--- config.mk ---
export PLATFORM = ihp-sg13g2
export DESIGN_NAME = hazard_scoreboard_flat
export DESIGN_NICKNAME = d
export VERILOG_FILES = /design/src/rtl/hazard_scoreboard_if.sv /design/src/rtl/hazard_scoreboard.sv /design/src/flat_wrapper.sv
export SDC_FILE = /design/constraint.sdc
export NUM_CORES = 1
export LEC_CHECK = 0
export BUFFER_PORTS_ARGS = -buffer_cell sg13g2_buf_4
export CAP_MARGIN = 25
export CORE_MARGIN = 24
export CORE_UTILIZATION = 34
export CTS_CLUSTER_SIZE = 4
export DETAILED_ROUTE_END_ITERATION = 10
export GPL_TIMING_DRIVEN = 0
export SLEW_MARGIN = 10
export SYNTH_ARGS = -nofsm -noshare
export SYNTH_HDL_FRONTEND = slang
export SYNTH_SLANG_ARGS = --single-unit
--- constraint.sdc ---
create_clock -name clk -period 3.5 [get_ports clk]
set_clock_uncertainty 0.2 [all_clocks]
set_input_delay 0.175 -clock clk [delete_from_list [all_inputs] [get_ports clk]]
set_output_delay 0.175 -clock clk [all_outputs]
set_load 0.02 [all_outputs]
--- src/rtl/hazard_scoreboard_if.sv ---
// ID-stage <-> hazard/forwarding scoreboard signal bundle.
// master = ID stage (issues instructions), slave = scoreboard.
interface hazard_scoreboard_if #(
    parameter int XLEN  = 32,
    parameter int AW    = 5,
    parameter int DEPTH = 3
);
    logic                  issue_valid;
    logic [AW-1:0]         issue_rd;
    logic                  issue_wen;
    logic                  issue_is_load;
    logic                  flush;
    logic [AW-1:0]         src1_addr;
    logic [AW-1:0]         src2_addr;
    logic [XLEN-1:0]       rf_rs1_data;
    logic [XLEN-1:0]       rf_rs2_data;
    logic [DEPTH*XLEN-1:0] stage_data;
    logic                  stall;
    logic [XLEN-1:0]       fwd_rs1_data;
    logic [XLEN-1:0]       fwd_rs2_data;
    logic [3:0]            fwd1_sel;
    logic [3:0]            fwd2_sel;
    logic [3:0]            pending_cnt;

    modport master (
        output issue_valid, issue_rd, issue_wen, issue_is_load, flush,
        output src1_addr, src2_addr, rf_rs1_data, rf_rs2_data, stage_data,
        input  stall, fwd_rs1_data, fwd_rs2_data, fwd1_sel, fwd2_sel, pending_cnt
    );

    modport slave (
        input  issue_valid, issue_rd, issue_wen, issue_is_load, flush,
        input  src1_addr, src2_addr, rf_rs1_data, rf_rs2_data, stage_data,
        output stall, fwd_rs1_data, fwd_rs2_data, fwd1_sel, fwd2_sel, pending_cnt
    );
endinterface

--- src/rtl/hazard_scoreboard.sv ---
// Parametrised hazard/forwarding scoreboard: shifting slot array of in-flight writes.
// Optional macro SCOREBOARD_STATS_EN adds saturating stall_cycles / fwd_hits counters.
module hazard_scoreboard #(
    parameter int XLEN     = 32,
    parameter int AW       = 5,
    parameter int DEPTH    = 3,
    parameter int LOAD_LAT = 1
) (
    input  logic                clk,
    input  logic                reset,
    hazard_scoreboard_if.slave  bus
`ifdef SCOREBOARD_STATS_EN
    ,
    output logic [31:0]         stall_cycles,
    output logic [31:0]         fwd_hits
`endif
);

    localparam int AVW = 4;

    typedef struct packed {
        logic            ready;
        logic [3:0]      sel;
        logic [XLEN-1:0] data;
    } look_t;

    logic [DEPTH-1:0]      slot_v;
    logic [AW-1:0]         slot_rd    [DEPTH];
    logic [AVW-1:0]        slot_avail [DEPTH];
    logic [DEPTH-1:0]      next_v;
    logic [3:0]            pending_cnt;
    logic [DEPTH*XLEN-1:0] stage_data;
    logic                  issue_valid;
    logic                  stall;
    logic                  insert;
    look_t                 look1;
    look_t                 look2;

    assign stage_data  = bus.stage_data;
    assign issue_valid = bus.issue_valid;

    function automatic logic [3:0] count_ones(input logic [DEPTH-1:0] v);
        logic [3:0] n;
        n = '0;
        for (int k = 0; k < DEPTH; k++) n = n + 4'(v[k]);
        return n;
    endfunction

    function automatic logic [31:0] sat_add(input logic [31:0] a, input logic [1:0] b);
        logic [32:0] s;
        s = {1'b0, a} + 33'(b);
        return s[32] ? 32'hFFFF_FFFF : s[31:0];
    endfunction

    // Youngest matching writer wins; a load that has not reached LOAD_LAT is not ready.
    function automatic look_t lookup(input logic [AW-1:0] addr, input logic [XLEN-1:0] rf,
                                     input logic valid, input logic in_reset);
        look_t r;
        logic  hit;
        r.ready = 1'b1;
        r.sel   = '0;
        r.data  = rf;
        hit     = 1'b0;
        if (valid && !in_reset && addr != '0) begin
            for (int k = 0; k < DEPTH; k++) begin
                if (!hit && slot_v[k] && slot_rd[k] == addr) begin
                    hit = 1'b1;
                    if (AVW'(k) >= slot_avail[k]) begin
                        r.sel  = 4'(k + 1);
                        r.data = stage_data[k*XLEN +: XLEN];
                    end else begin
                        r.ready = 1'b0;
                    end
                end
            end
        end
        return r;
    endfunction

    always_comb begin
        look1  = lookup(bus.src1_addr, bus.rf_rs1_data, issue_valid, reset);
        look2  = lookup(bus.src2_addr, bus.rf_rs2_data, issue_valid, reset);
        stall  = (!look1.ready || !look2.ready) && !bus.flush;
        insert = issue_valid && bus.issue_wen && (bus.issue_rd != '0) && !stall && !bus.flush;
        next_v = {slot_v[DEPTH-2:0], insert};
    end

    assign bus.stall        = stall;
    assign bus.fwd1_sel     = look1.sel;
    assign bus.fwd2_sel     = look2.sel;
    assign bus.fwd_rs1_data = look1.data;
    assign bus.fwd_rs2_data = look2.data;
    assign bus.pending_cnt  = pending_cnt;

    // Slot shift: valid bits and count are reset, payload fields are not.
    always_ff @(posedge clk or posedge reset) begin
        if (reset) begin
            slot_v      <= '0;
            pending_cnt <= '0;
        end else begin
            slot_v      <= next_v;
            pending_cnt <= count_ones(next_v);
        end
    end

    always_ff @(posedge clk) begin
        slot_rd[0]    <= bus.issue_rd;
        slot_avail[0] <= bus.issue_is_load ? AVW'(LOAD_LAT) : '0;
        for (int k = 1; k < DEPTH; k++) begin
            slot_rd[k]    <= slot_rd[k-1];
            slot_avail[k] <= slot_avail[k-1];
        end
    end

`ifdef SCOREBOARD_STATS_EN
    logic [1:0] hit_cnt;

    always_comb begin
        hit_cnt = '0;
        if (issue_valid && !stall && !bus.flush)
            hit_cnt = 2'(look1.sel != '0) + 2'(look2.sel != '0);
    end

    always_ff @(posedge clk or posedge reset) begin
        if (reset) begin
            stall_cycles <= '0;
            fwd_hits     <= '0;
        end else begin
            stall_cycles <= sat_add(stall_cycles, {1'b0, stall});
            fwd_hits     <= sat_add(fwd_hits, hit_cnt);
        end
    end
`endif

endmodule

--- src/flat_wrapper.sv ---
// flat-port wrapper written by rule: the top's interface ports become plain ports
module hazard_scoreboard_flat 
#(
    parameter int XLEN     = 32,
    parameter int AW       = 5,
    parameter int DEPTH    = 3,
    parameter int LOAD_LAT = 1
)
  (clk, reset, bus_issue_valid, bus_issue_rd, bus_issue_wen, bus_issue_is_load, bus_flush, bus_src1_addr, bus_src2_addr, bus_rf_rs1_data, bus_rf_rs2_data, bus_stage_data, bus_stall, bus_fwd_rs1_data, bus_fwd_rs2_data, bus_fwd1_sel, bus_fwd2_sel, bus_pending_cnt);
  hazard_scoreboard_if #(.XLEN(XLEN), .AW(AW), .DEPTH(DEPTH)) bus_i ();
  input  logic clk;
  input  logic reset;
  input wire logic [$bits(bus_i.issue_valid)-1:0] bus_issue_valid;
  input wire logic [$bits(bus_i.issue_rd)-1:0] bus_issue_rd;
  input wire logic [$bits(bus_i.issue_wen)-1:0] bus_issue_wen;
  input wire logic [$bits(bus_i.issue_is_load)-1:0] bus_issue_is_load;
  input wire logic [$bits(bus_i.flush)-1:0] bus_flush;
  input wire logic [$bits(bus_i.src1_addr)-1:0] bus_src1_addr;
  input wire logic [$bits(bus_i.src2_addr)-1:0] bus_src2_addr;
  input wire logic [$bits(bus_i.rf_rs1_data)-1:0] bus_rf_rs1_data;
  input wire logic [$bits(bus_i.rf_rs2_data)-1:0] bus_rf_rs2_data;
  input wire logic [$bits(bus_i.stage_data)-1:0] bus_stage_data;
  output wire logic [$bits(bus_i.stall)-1:0] bus_stall;
  output wire logic [$bits(bus_i.fwd_rs1_data)-1:0] bus_fwd_rs1_data;
  output wire logic [$bits(bus_i.fwd_rs2_data)-1:0] bus_fwd_rs2_data;
  output wire logic [$bits(bus_i.fwd1_sel)-1:0] bus_fwd1_sel;
  output wire logic [$bits(bus_i.fwd2_sel)-1:0] bus_fwd2_sel;
  output wire logic [$bits(bus_i.pending_cnt)-1:0] bus_pending_cnt;
  assign bus_i.issue_valid = bus_issue_valid;
  assign bus_i.issue_rd = bus_issue_rd;
  assign bus_i.issue_wen = bus_issue_wen;
  assign bus_i.issue_is_load = bus_issue_is_load;
  assign bus_i.flush = bus_flush;
  assign bus_i.src1_addr = bus_src1_addr;
  assign bus_i.src2_addr = bus_src2_addr;
  assign bus_i.rf_rs1_data = bus_rf_rs1_data;
  assign bus_i.rf_rs2_data = bus_rf_rs2_data;
  assign bus_i.stage_data = bus_stage_data;
  assign bus_stall = bus_i.stall;
  assign bus_fwd_rs1_data = bus_i.fwd_rs1_data;
  assign bus_fwd_rs2_data = bus_i.fwd_rs2_data;
  assign bus_fwd1_sel = bus_i.fwd1_sel;
  assign bus_fwd2_sel = bus_i.fwd2_sel;
  assign bus_pending_cnt = bus_i.pending_cnt;
  hazard_scoreboard #(.XLEN(XLEN), .AW(AW), .DEPTH(DEPTH), .LOAD_LAT(LOAD_LAT)) u_core (.clk(clk), .reset(reset), .bus(bus_i));
endmodule
==> results.yml, run 1 <==
cts:
  clock-root-buffer: "buf_4"
  clkTransAtPathRegs_ns: 0.04
  cts.repair.resized: 0
  clk_latency_ns: 0.19
  cts_sinks: 21
  cts_buffer_depth: 2
  h-tree-depth: 2
  holdBufCountCts: 6
  tritoncts: "built"
  cts_setup_buffers: 0
  numCtsBuffers: 5
timing:
  slew_headroom: 0.857
  finalMaxSlewViolations: 0
  layout_min_cycle_time_ns: 2.64
  period_share: 0.754
  max_slew.worst_pin.slew_ns: 0.359
  finalHoldViolations: 0
  setup_viol: 0
  whs_ns: 0.0377
  fmax_mhz: 379
  grt_setup_unrepaired: "false"
  drv_fanout: 0
  tns_ns: 0
floorplan:
  ios: 258
  fp.dieW_um: 182
  die_h_um: 182
  start_util: 0.354
  tap-cell-count: 0
  dieArea_um2: 33000
  core_um2: 17100
  fp-row-count: 34
place:
  dpl_cell_area_um2: 10100
  dp.final_hpwl_mm: 26.2
  gp_congestion: 0.623
  placed_cells: 818
  io_buffers: 251
synthesis:
  ys_ff_latch: 21
  ys_top_cells_by_area: "a22oi_1 18%, dfrbpq_1 17%, o21ai_1 10%"
  synth_warnings: 3
  synth.avg_cell_area_um2: 11.9
  synth_top_cell_by_area: "a22oi_1"
  synth_top_area_share: 0.177
  synth_cell_type_count: 36
  yosysSeqAreaShare: 0.169
  syn_area_um2: 6080
  synthCells: 510
setup_path:
  cp.arrival_ns: 2.26
  required_ns: 3.12
  critPathKind: "reg -> out"
  crit_path_start_kind: "register"
  cp-end-kind: "output pin"
  worstPathMaxFanout: 8
global_route:
  grt_start_max_net_pins: 9
  antenna_found_initial: 0
  overflow: 0
  track_usage: 0.118
  grt_pass1_vias: 5189
  grt_pass1_wl_mm: 43.0
drt:
  drcViolationCount: 0
  routed_wl_mm: 30.1
  viasPerCell: 6.29
  drt-pass1-iter-count: 5
  num_vias: 5231
  drt-initial-drc-count: 419
  wl_per_cell_um: 36.2
  drtAntennaViolNets: 0
hold_path:
  hp-class: "reg -> reg"
power:
  powerDensity_nw_per_um2: 72.3
  power.total_mw: 0.747
  ir_drop_v: 0.00209
  p_leak_nw: 512
finish:
  layoutNonFillerInstCount: 832
  num_antenna_cells: 0
  fin_area_um2: 10300
  nets: 1012
  drive_gt1_frac: 0.365
  syn2layout_area_growth_pct: 69.8
  fillCellCount: 1000
status:
  outcome: "finished clean"
run:
  maxCapViolations: 0
==> per-stage QoR <==
step	setup slack [ns]	utilization
finish	0.862	0.602
global route	0.688	0.602
CTS	0.858	0.602
detailed placement	1.03	0.591
global placement	1.58	0.575
floorplan	1.88	-
==> cells by family after synthesis <==
logic type      count (synthesis)  share of synthesized area
other cells                     2                    0.00239
simple gates                  166                      0.253
xor+xnor                       32                     0.0765
flops                          21                      0.169
compound gates                204                      0.361
buf+inv                        84                      0.135
mux                             1                    0.00299
==> where the power goes <==
group / total [mW] / internal, mW / switching (mW)
combinational: 0.299 / 0.176 / 0.123
sequential: 0.337 / 0.330 / 0.00680
clock: 0.111 / 0.0552 / 0.0556
==> final timing paths <==
check / startpoint / endpoint / slack (ns) / depth (start not counted)
setup reg to reg: u_core.slot_rd[0][0] / u_core.bus.pending_cnt[1] / 1.81 / 9
max in group asynchronous: reset / u_core.slot_v[1] / 2.99 / 2
min in group asynchronous: reset / u_core.bus.pending_cnt[1] / 0.09 / 2
hold / removal: u_core.slot_rd[0][2] / u_core.slot_rd[0][7] / 0.04 / 0
hold reg to reg: u_core.slot_rd[0][2] / u_core.slot_rd[0][7] / 0.04 / 0
setup / recovery: u_core.slot_rd[0][4] / bus_fwd_rs1_data[6] / 0.86 / 13
==> Yosys cell counts, drive strengths merged <==
master,count
a22oi,99
o21ai,68
buf,52
nor2,44
and2,39
nor2b,33
inv,32
a221oi,28
dfrbpq,21
xor2,20
nand2,14
xnor2,12
a21oi,7
nor4,7
nand3,6
nand4,6
nand2b,4
nand3b,4
or2,4
a21o,2
and3,2
nor3,2
and4,1
mux2,1
tiehi,1
tielo,1
==> critical path, cell delays in order (launching register included) <==
cell and delay [ns]:
dfrbpq_1 0.20, xor2_1 0.12, nor4_2 0.31, and2_1 0.18, buf_8 0.08, nand3_1 0.09, buf_4 0.11, nand2b_2 0.04
buf_8 0.07, buf_1 0.29, buf_16 0.16, buf_1 0.20, o21ai_1 0.11, buf_4 0.11
==> flip-flops by register name (all words and copies together), names as in the netlist <==
register / cells
u_core.slot_rd: 15
u_core.slot_avail: 1
u_core.bus.pending_cnt: 2
u_core.slot_v: 3
==> layout by cell type, fill, tap and decap left out, types with 5 or more instances in the layout <==
cell | netlist | final
buf_4 | 11 | 267
a22oi_1 | 99 | 99
o21ai_1 | 68 | 68
buf_1 | 18 | 55
nor2_1 | 41 | 41
and2_1 | 39 | 39
inv_1 | 32 | 35
nor2b_1 | 32 | 32
a221oi_1 | 28 | 28
dfrbpq_1 | 21 | 21
xor2_1 | 20 | 20
buf_2 | 16 | 16
tiehi | 1 | 16
nand2_1 | 13 | 13
xnor2_1 | 12 | 12
a21oi_1 | 6 | 6
nand3_1 | 6 | 6
nand4_1 | 6 | 6
tielo | 1 | 6
dlygate4sd3_1 | 0 | 6
buf_8 | 5 | 5
==> cell type report <==
class                           instances  area [µm²]  share of cell area
Buffer                                 52         644              0.0624
Clock buffer                            5        72.6             0.00703
Clock inverter                          3        16.3             0.00158
Inverter                               32         174              0.0169
Multi-Input combinational cell        403        4220               0.409
Sequential cell                        21        1030              0.0997
Tie cell                               22         160              0.0155
Timing Repair Buffer                  294        4010               0.388
==> routing by layer <==
metal / up-vias / wire length (µm) / track usage / part of all wire
Metal1: 2508 / - / - / -
Metal2: 2406 / 14700 / 0.299 / 0.49
Metal3: 305 / 13200 / 0.183 / 0.44
Metal4: 12 / 2070 / 0.00403 / 0.069
Metal5: - / 121 / 0 / 0.0040
Power figures use the tool's default switching activity.
==> inputs of run 2 (changes only) <==
--- a/config.mk
+++ b/config.mk
@@ -12,6 +12,7 @@
 export CTS_CLUSTER_SIZE = 4
 export DETAILED_ROUTE_END_ITERATION = 10
 export GPL_TIMING_DRIVEN = 0
+export PLACE_DENSITY = 0.67
 export SLEW_MARGIN = 10
 export SYNTH_ARGS = -nofsm -noshare
 export SYNTH_HDL_FRONTEND = slang
==> constraint.sdc (replaced) <==
create_clock -name clk -period 2.4 [get_ports clk]
set_clock_uncertainty 0.2 [all_clocks]
set_input_delay 0.12 -clock clk [delete_from_list [all_inputs] [get_ports clk]]
set_output_delay 0.12 -clock clk [all_outputs]
set_load 0.02 [all_outputs]
==> run 2 against run 1 <==
Effect of this change:
- critical path depth is 4 lower
- sequential share of layout area shrank 0.058 points
- sequential power grew 46%
- clock power grew 46%
- hold slack got worse by 0.0046 ns
- routed wire length is 0.42% lower
- die area is the same
- highest routed layer is now Metal4
- register-to-register slack lost 0.99 ns
- non-clock buffer count up 4
- largest power group unchanged
==> results.yml, run 2 (synthesis gave the netlist of run 1 again) <==
status:
  outcome: "finished clean"
drt:
  wl_per_cell_um: 35.9
  num_vias: 5256
  routed_wl_mm: 30.0
  drt-initial-drc-count: 324
  dr_wl_metal3_mm: 13.8
  drtAntennaViolNets: 0
  drt-pass1-iter-count: 5
  drcViolationCount: 0
  wl_metal4_mm: 1.93
  viasPerCell: 6.29
  drt-metal2-wl_mm: 14.3
setup_path:
  cp.arrival_ns: 1.93
  crit_slowest_cell: "nor3_2"
  cp_top_family: "simple AND/OR/NAND/NOR gates"
  critPathKind: "reg -> out"
  worstPathMaxFanout: 8
  cp-end-kind: "output pin"
  crit_path_start_kind: "register"
  crit_buf_inv: 3
  required_ns: 2.08
  cpMostUsedCell: "a22oi_1"
  reg2regPathDepth: 9
  r2r-start: "u_core.slot_rd[0][0]"
  r2r_slack_ns: 0.82
  cp_slowest_stage_delay_ns: 0.31
  path_cells: "xor2_1 -> nor4_2 -> nand3_1 -> nor3_2 -> buf_8 -> buf_1 -> a22oi_1 -> a22oi_1 -> buf_4"
  timing.rr.end: "u_core.bus.pending_cnt[1]"
finish:
  final_common_cell: "buf_4"
  multi_input_area_um2: 4220
  fin_util: 0.605
  top_register: "u_core.slot_rd"
  drive_gt1_frac: 0.372
  reg_top3: "u_core.slot_rd: 15 flops, u_core.slot_v: 3 flops, u_core.bus.pending_cnt: 2 flops"
  num_antenna_cells: 0
  ff_latch_area_um2: 1030
  largest_reg_flops: 15
  syn2layout_area_growth_pct: 70.8
  mostFrequentLayoutCells: "267 x buf_4, 99 x a22oi_1, 68 x o21ai_1"
  layoutNonFillerInstCount: 836
  fillCellCount: 979
  nets: 1016
global_route:
  grt_start_max_net_pins: 9
  grt_pass1_wl_mm: 42.9
  grt_pass1_vias: 5250
  overflow: 0
  track_usage: 0.118
  antenna_found_initial: 0
floorplan:
  ios: 258
  core_um2: 17100
  fp-row-count: 34
  fp.dieW_um: 182
  start_util: 0.354
  tap-cell-count: 0
  dieArea_um2: 33000
  die_h_um: 182
power:
  ir_drop_v: 0.00361
  powerDensity_nw_per_um2: 105
  p_leak_nw: 509
timing:
  layout_min_cycle_time_ns: 2.25
  period_share: 0.937
  drv_fanout: 0
  finalMaxSlewViolations: 0
  setup_viol: 0
  max_slew.worst_pin.slew_ns: 0.329
  grt_setup_unrepaired: "false"
  finalHoldViolations: 0
  slew_headroom: 0.869
  tns_ns: 0
  fmax_mhz: 445
cts:
  cts_buffer_depth: 2
  cts_sinks: 21
  tritoncts: "built"
  clkTransAtPathRegs_ns: 0.05
  clk_latency_ns: 0.19
  numCtsBuffers: 5
  h-tree-depth: 2
  clock-root-buffer: "buf_4"
place:
  io_buffers: 251
  dp.final_hpwl_mm: 26.3
  placed_cells: 818
  gp_congestion: 0.645
hold_path:
  hp-class: "reg -> reg"
  hold_depth: 0
  holdPathEnd: "u_core.slot_rd[0][14]"
  holdCritStartpoint: "u_core.slot_rd[0][9]"
run:
  maxCapViolations: 0
## run 2: worst register-to-register path: cells and delay by family, from the launching register on
family,cells,stage delay (ns)
AOI/OAI and AO/OA,2,0.20
buffers and inverters,3,0.38
and+or+nand+nor,3,0.37
DFF,1,0.21
xor gates and xnor gates,1,0.11
## run 2: worst max path at each step
stage	from	end	slack [ns]	cells past startpoint
after global routing	u_core.slot_rd[0][12]	bus_fwd_rs1_data[13]	0.02	11
after floorplan	u_core.slot_rd[0][4]	bus_fwd_rs1_data[0]	0.84	8
after global placement	u_core.slot_rd[0][4]	bus_fwd_rs1_data[1]	0.60	9
after CTS	u_core.slot_rd[0][4]	bus_fwd_rs1_data[4]	0.001	13
final	u_core.slot_rd[0][11]	bus_fwd_rs2_data[12]	0.15	9
after detailed placement	u_core.slot_rd[0][4]	bus_fwd_rs1_data[4]	0.08	13
## run 2: layer usage
layer | track usage | vias to the layer above | part of all wire
Metal3 | 0.190 | 282 | 0.46
Metal5 | 0 | - | 0
Metal2 | 0.289 | 2467 | 0.48
Metal4 | 0.00323 | 0 | 0.064
Metal1 | - | 2507 | -
## run 2: layout make-up
cell class	count	share of cell area
Multi-Input combinational cell	403	0.406
Buffer	52	0.0620
Timing Repair Buffer	298	0.392
Tie cell	22	0.0154
Sequential cell	21	0.0991
Clock buffer	5	0.00699
Clock inverter	3	0.00157
Inverter	32	0.0168
## run 2: where the power goes
part | switching [mW] | internal (mW)
Clock | 0.0811 | 0.0805
Combinational | 0.181 | 0.258
Sequential | 0.0101 | 0.481
## run 2: metrics by stage
step                cell area, µm²  setup slack (ns)  hold slack (ns)  power, mW
CTS                          10400           0.00142           0.0358       1.09
floorplan                     6220             0.837          -0.0478      0.634
detailed placement           10100            0.0766           0.0130      0.923
global route                 10400            0.0211           0.0397       1.14
global placement              9870             0.604           0.0126      0.914
finish                       10400             0.151           0.0331       1.09
## run 2: what timing repair did
| action | CTS | global route |
|---|---|---|
| endpoints found under the setup margin | 16 | 41 |
| pin swaps | 0 | 1 |
| hold buffers | 8 | 0 |
| hold endpoints to repair | 7 | 0 |
| gates resized for setup | 1 | 5 |
| cloned | 0 | 0 |
| setup buffers | 0 | 2 |
==> inputs of run 3 (changes only) <==
--- a/config.mk
+++ b/config.mk
@@ -8,11 +8,11 @@
 export BUFFER_PORTS_ARGS = -buffer_cell sg13g2_buf_4
 export CAP_MARGIN = 25
 export CORE_MARGIN = 24
-export CORE_UTILIZATION = 34
+export CORE_UTILIZATION = 50
 export CTS_CLUSTER_SIZE = 4
 export DETAILED_ROUTE_END_ITERATION = 10
 export GPL_TIMING_DRIVEN = 0
-export PLACE_DENSITY = 0.67
+export PLACE_DENSITY = 0.9
 export SLEW_MARGIN = 10
 export SYNTH_ARGS = -nofsm -noshare
 export SYNTH_HDL_FRONTEND = slang
==> constraint.sdc (replaced) <==
create_clock -name clk -period 2.9 [get_ports clk]
set_clock_uncertainty 0.2 [all_clocks]
set_input_delay 0.145 -clock clk [delete_from_list [all_inputs] [get_ports clk]]
set_output_delay 0.145 -clock clk [all_outputs]
set_load 0.02 [all_outputs]
==> run 3 against run 2 <==
Effect of this change:
- power down 16%
- register-to-register slack gained 0.29 ns
- critical endpoint is now bus_fwd_rs1_data[13]
- non-clock buffer count fell by 4
- clock-buffer cell count unchanged
- cell count fell by 0.48%
- die area is 24% lower
- combinational power decreased by 15%
- global-route usage is 4.5 points higher
- core utilization grew 28 points
==> results.yml, run 3 (synthesis gave the netlist of run 1 again) <==
setup_path:
  timing.rr.end: "u_core.bus.pending_cnt[1]"
  cp.arrival_ns: 2.35
  path_cells: "xor2_1 -> nor4_2 -> and2_1 -> buf_8 -> nand3_1 -> buf_4 -> nand2b_2 -> buf_8 -> buf_1 -> buf_16 -> buf_1 -> o21ai_1 -> buf_4"
  crit_path_start_kind: "register"
  worstPathMaxFanout: 8
  reg2regPathDepth: 9
  required_ns: 2.56
  critPathKind: "reg -> out"
  cp-end-kind: "output pin"
  r2r-start: "u_core.slot_rd[0][1]"
  cp_slowest_stage_delay_ns: 0.32
  r2r_slack_ns: 1.11
  crit_slowest_cell: "nor4_2"
global_route:
  overflow: 0
  grt_start_max_net_pins: 9
  grt_pass1_wl_mm: 43.7
  grt_pass1_vias: 5417
  track_usage: 0.163
  antenna_found_initial: 0
timing:
  grt_setup_unrepaired: "false"
  fmax_mhz: 371
  layout_min_cycle_time_ns: 2.70
  tns_ns: 0
  whs_ns: 0.0333
  final.setup.worst_slack_ns: 0.203
  finalHoldViolations: 0
  setup_viol: 0
  period_share: 0.930
  slew_headroom: 0.849
  finalMaxSlewViolations: 0
  max_slew.worst_pin.slew_ns: 0.379
  drv_fanout: 0
finish:
  largest_reg_flops: 15
  top_register: "u_core.slot_rd"
  final_common_cell: "buf_4"
  syn2layout_area_growth_pct: 69.8
  fillCellCount: 416
  nets: 1012
  fin_area_um2: 10300
  mostFrequentLayoutCells: "267 x buf_4, 99 x a22oi_1, 68 x o21ai_1"
  reg_top3: "u_core.slot_rd: 15 flops, u_core.slot_v: 3 flops, u_core.bus.pending_cnt: 2 flops"
  drive_gt1_frac: 0.365
  fin_util: 0.887
  layoutNonFillerInstCount: 832
  num_antenna_cells: 0
hold_path:
  holdPathEnd: "u_core.slot_v[0]"
  hold_depth: 4
  hp-class: "in -> reg"
  holdCritStartpoint: "bus_issue_wen"
cts:
  h-tree-depth: 2
  clk_latency_ns: 0.20
  numCtsBuffers: 5
  clkTransAtPathRegs_ns: 0.05
  tritoncts: "built"
  clock-root-buffer: "buf_4"
  cts_buffer_depth: 2
  cts_sinks: 21
drt:
  num_vias: 5782
  drt-initial-drc-count: 670
  routed_wl_mm: 31.6
  wl_per_cell_um: 38.0
  drcViolationCount: 0
  drtAntennaViolNets: 0
  drt-pass1-iter-count: 5
  viasPerCell: 6.95
status:
  outcome: "finished clean"
floorplan:
  dieArea_um2: 25000
  fp-row-count: 28
  ios: 258
  start_util: 0.522
  tap-cell-count: 0
  fp.dieW_um: 158
  die_h_um: 158
  core_um2: 11600
power:
  power_frac_seq: 0.442
  ir_drop_v: 0.00157
  p_leak_nw: 195
  power.total_mw: 0.923
  pwr-share-comb: 0.405
  p_int_mw: 0.677
  powerDensity_nw_per_um2: 89.4
  swShare: 0.267
  clockPowerShare: 0.153
  switchingPower_mw: 0.246
place:
  dp_slack_ns: 0.426
  io_buffers: 251
  gp_congestion: 0.655
  dp.final_hpwl_mm: 26.1
  placed_cells: 818
  dpl_cell_area_um2: 10100
run:
  maxCapViolations: 0
run 3: cell count changes in the layout (fill, tap and decap cells not counted):
cell,delta
buf_2,-7
dlygate4sd3_1,-2
buf_1,+5
run 3: critical path, delay by kind of cell (launching register included):
kind	cells	cell delay (ns)
buf+inv	7	1.05
simple gates	4	0.61
xor+xnor	1	0.12
flops	1	0.23
compound gates	1	0.14
run 3: per-layer routing:
layer   track usage  wire [µm]
Metal2        0.407      13900
Metal3        0.237      13300
Metal4       0.0306       4340
Metal5            0        109
run 3: worst max-delay path by stage:
| stage | cells past startpoint | slack, ns | start | end |
|---|---|---|---|---|
| CTS | 13 | 0.22 | u_core.slot_rd[0][4] | bus_fwd_rs1_data[13] |
| floorplan | 8 | 1.31 | u_core.slot_rd[0][4] | bus_fwd_rs1_data[0] |
| detailed placement | 14 | 0.43 | bus_src1_addr[1] | bus_fwd_rs1_data[13] |
| global placement | 10 | 1.02 | bus_src1_addr[1] | bus_fwd_rs1_data[0] |
| global route | 13 | 0.01 | u_core.slot_rd[0][1] | bus_fwd_rs1_data[13] |
| finish | 13 | 0.20 | u_core.slot_rd[0][1] | bus_fwd_rs1_data[13] |
run 3: final cells by class:
class | instances | area (µm²) | share of cell area
multi-input combinational | 403 | 4220 | 0.409
timing repair buffer | 294 | 4010 | 0.388
sequential | 21 | 1030 | 0.0997
buffer | 52 | 644 | 0.0624
inverter | 32 | 174 | 0.0169
tie | 22 | 160 | 0.0155
clock buffer | 5 | 72.6 | 0.00703
clock inverter | 3 | 16.3 | 0.00158
run 3: power groups by stage:
| stage | registers [mW] | logic (mW) | clock network, mW |
|---|---|---|---|
| floorplan | 0.409 | 0.115 | 0 |
| global placement | 0.410 | 0.341 | 0 |
| detailed placement | 0.411 | 0.354 | 0 |
| CTS | 0.407 | 0.362 | 0.139 |
| global route | 0.408 | 0.393 | 0.154 |
| finish | 0.408 | 0.374 | 0.141 |
run 3: what timing repair did:
item	4_1_cts	5_1_grt
hold buffers	6	0
endpoints found under the hold margin	6	0
resized for setup	0	0
setup buffers	0	0
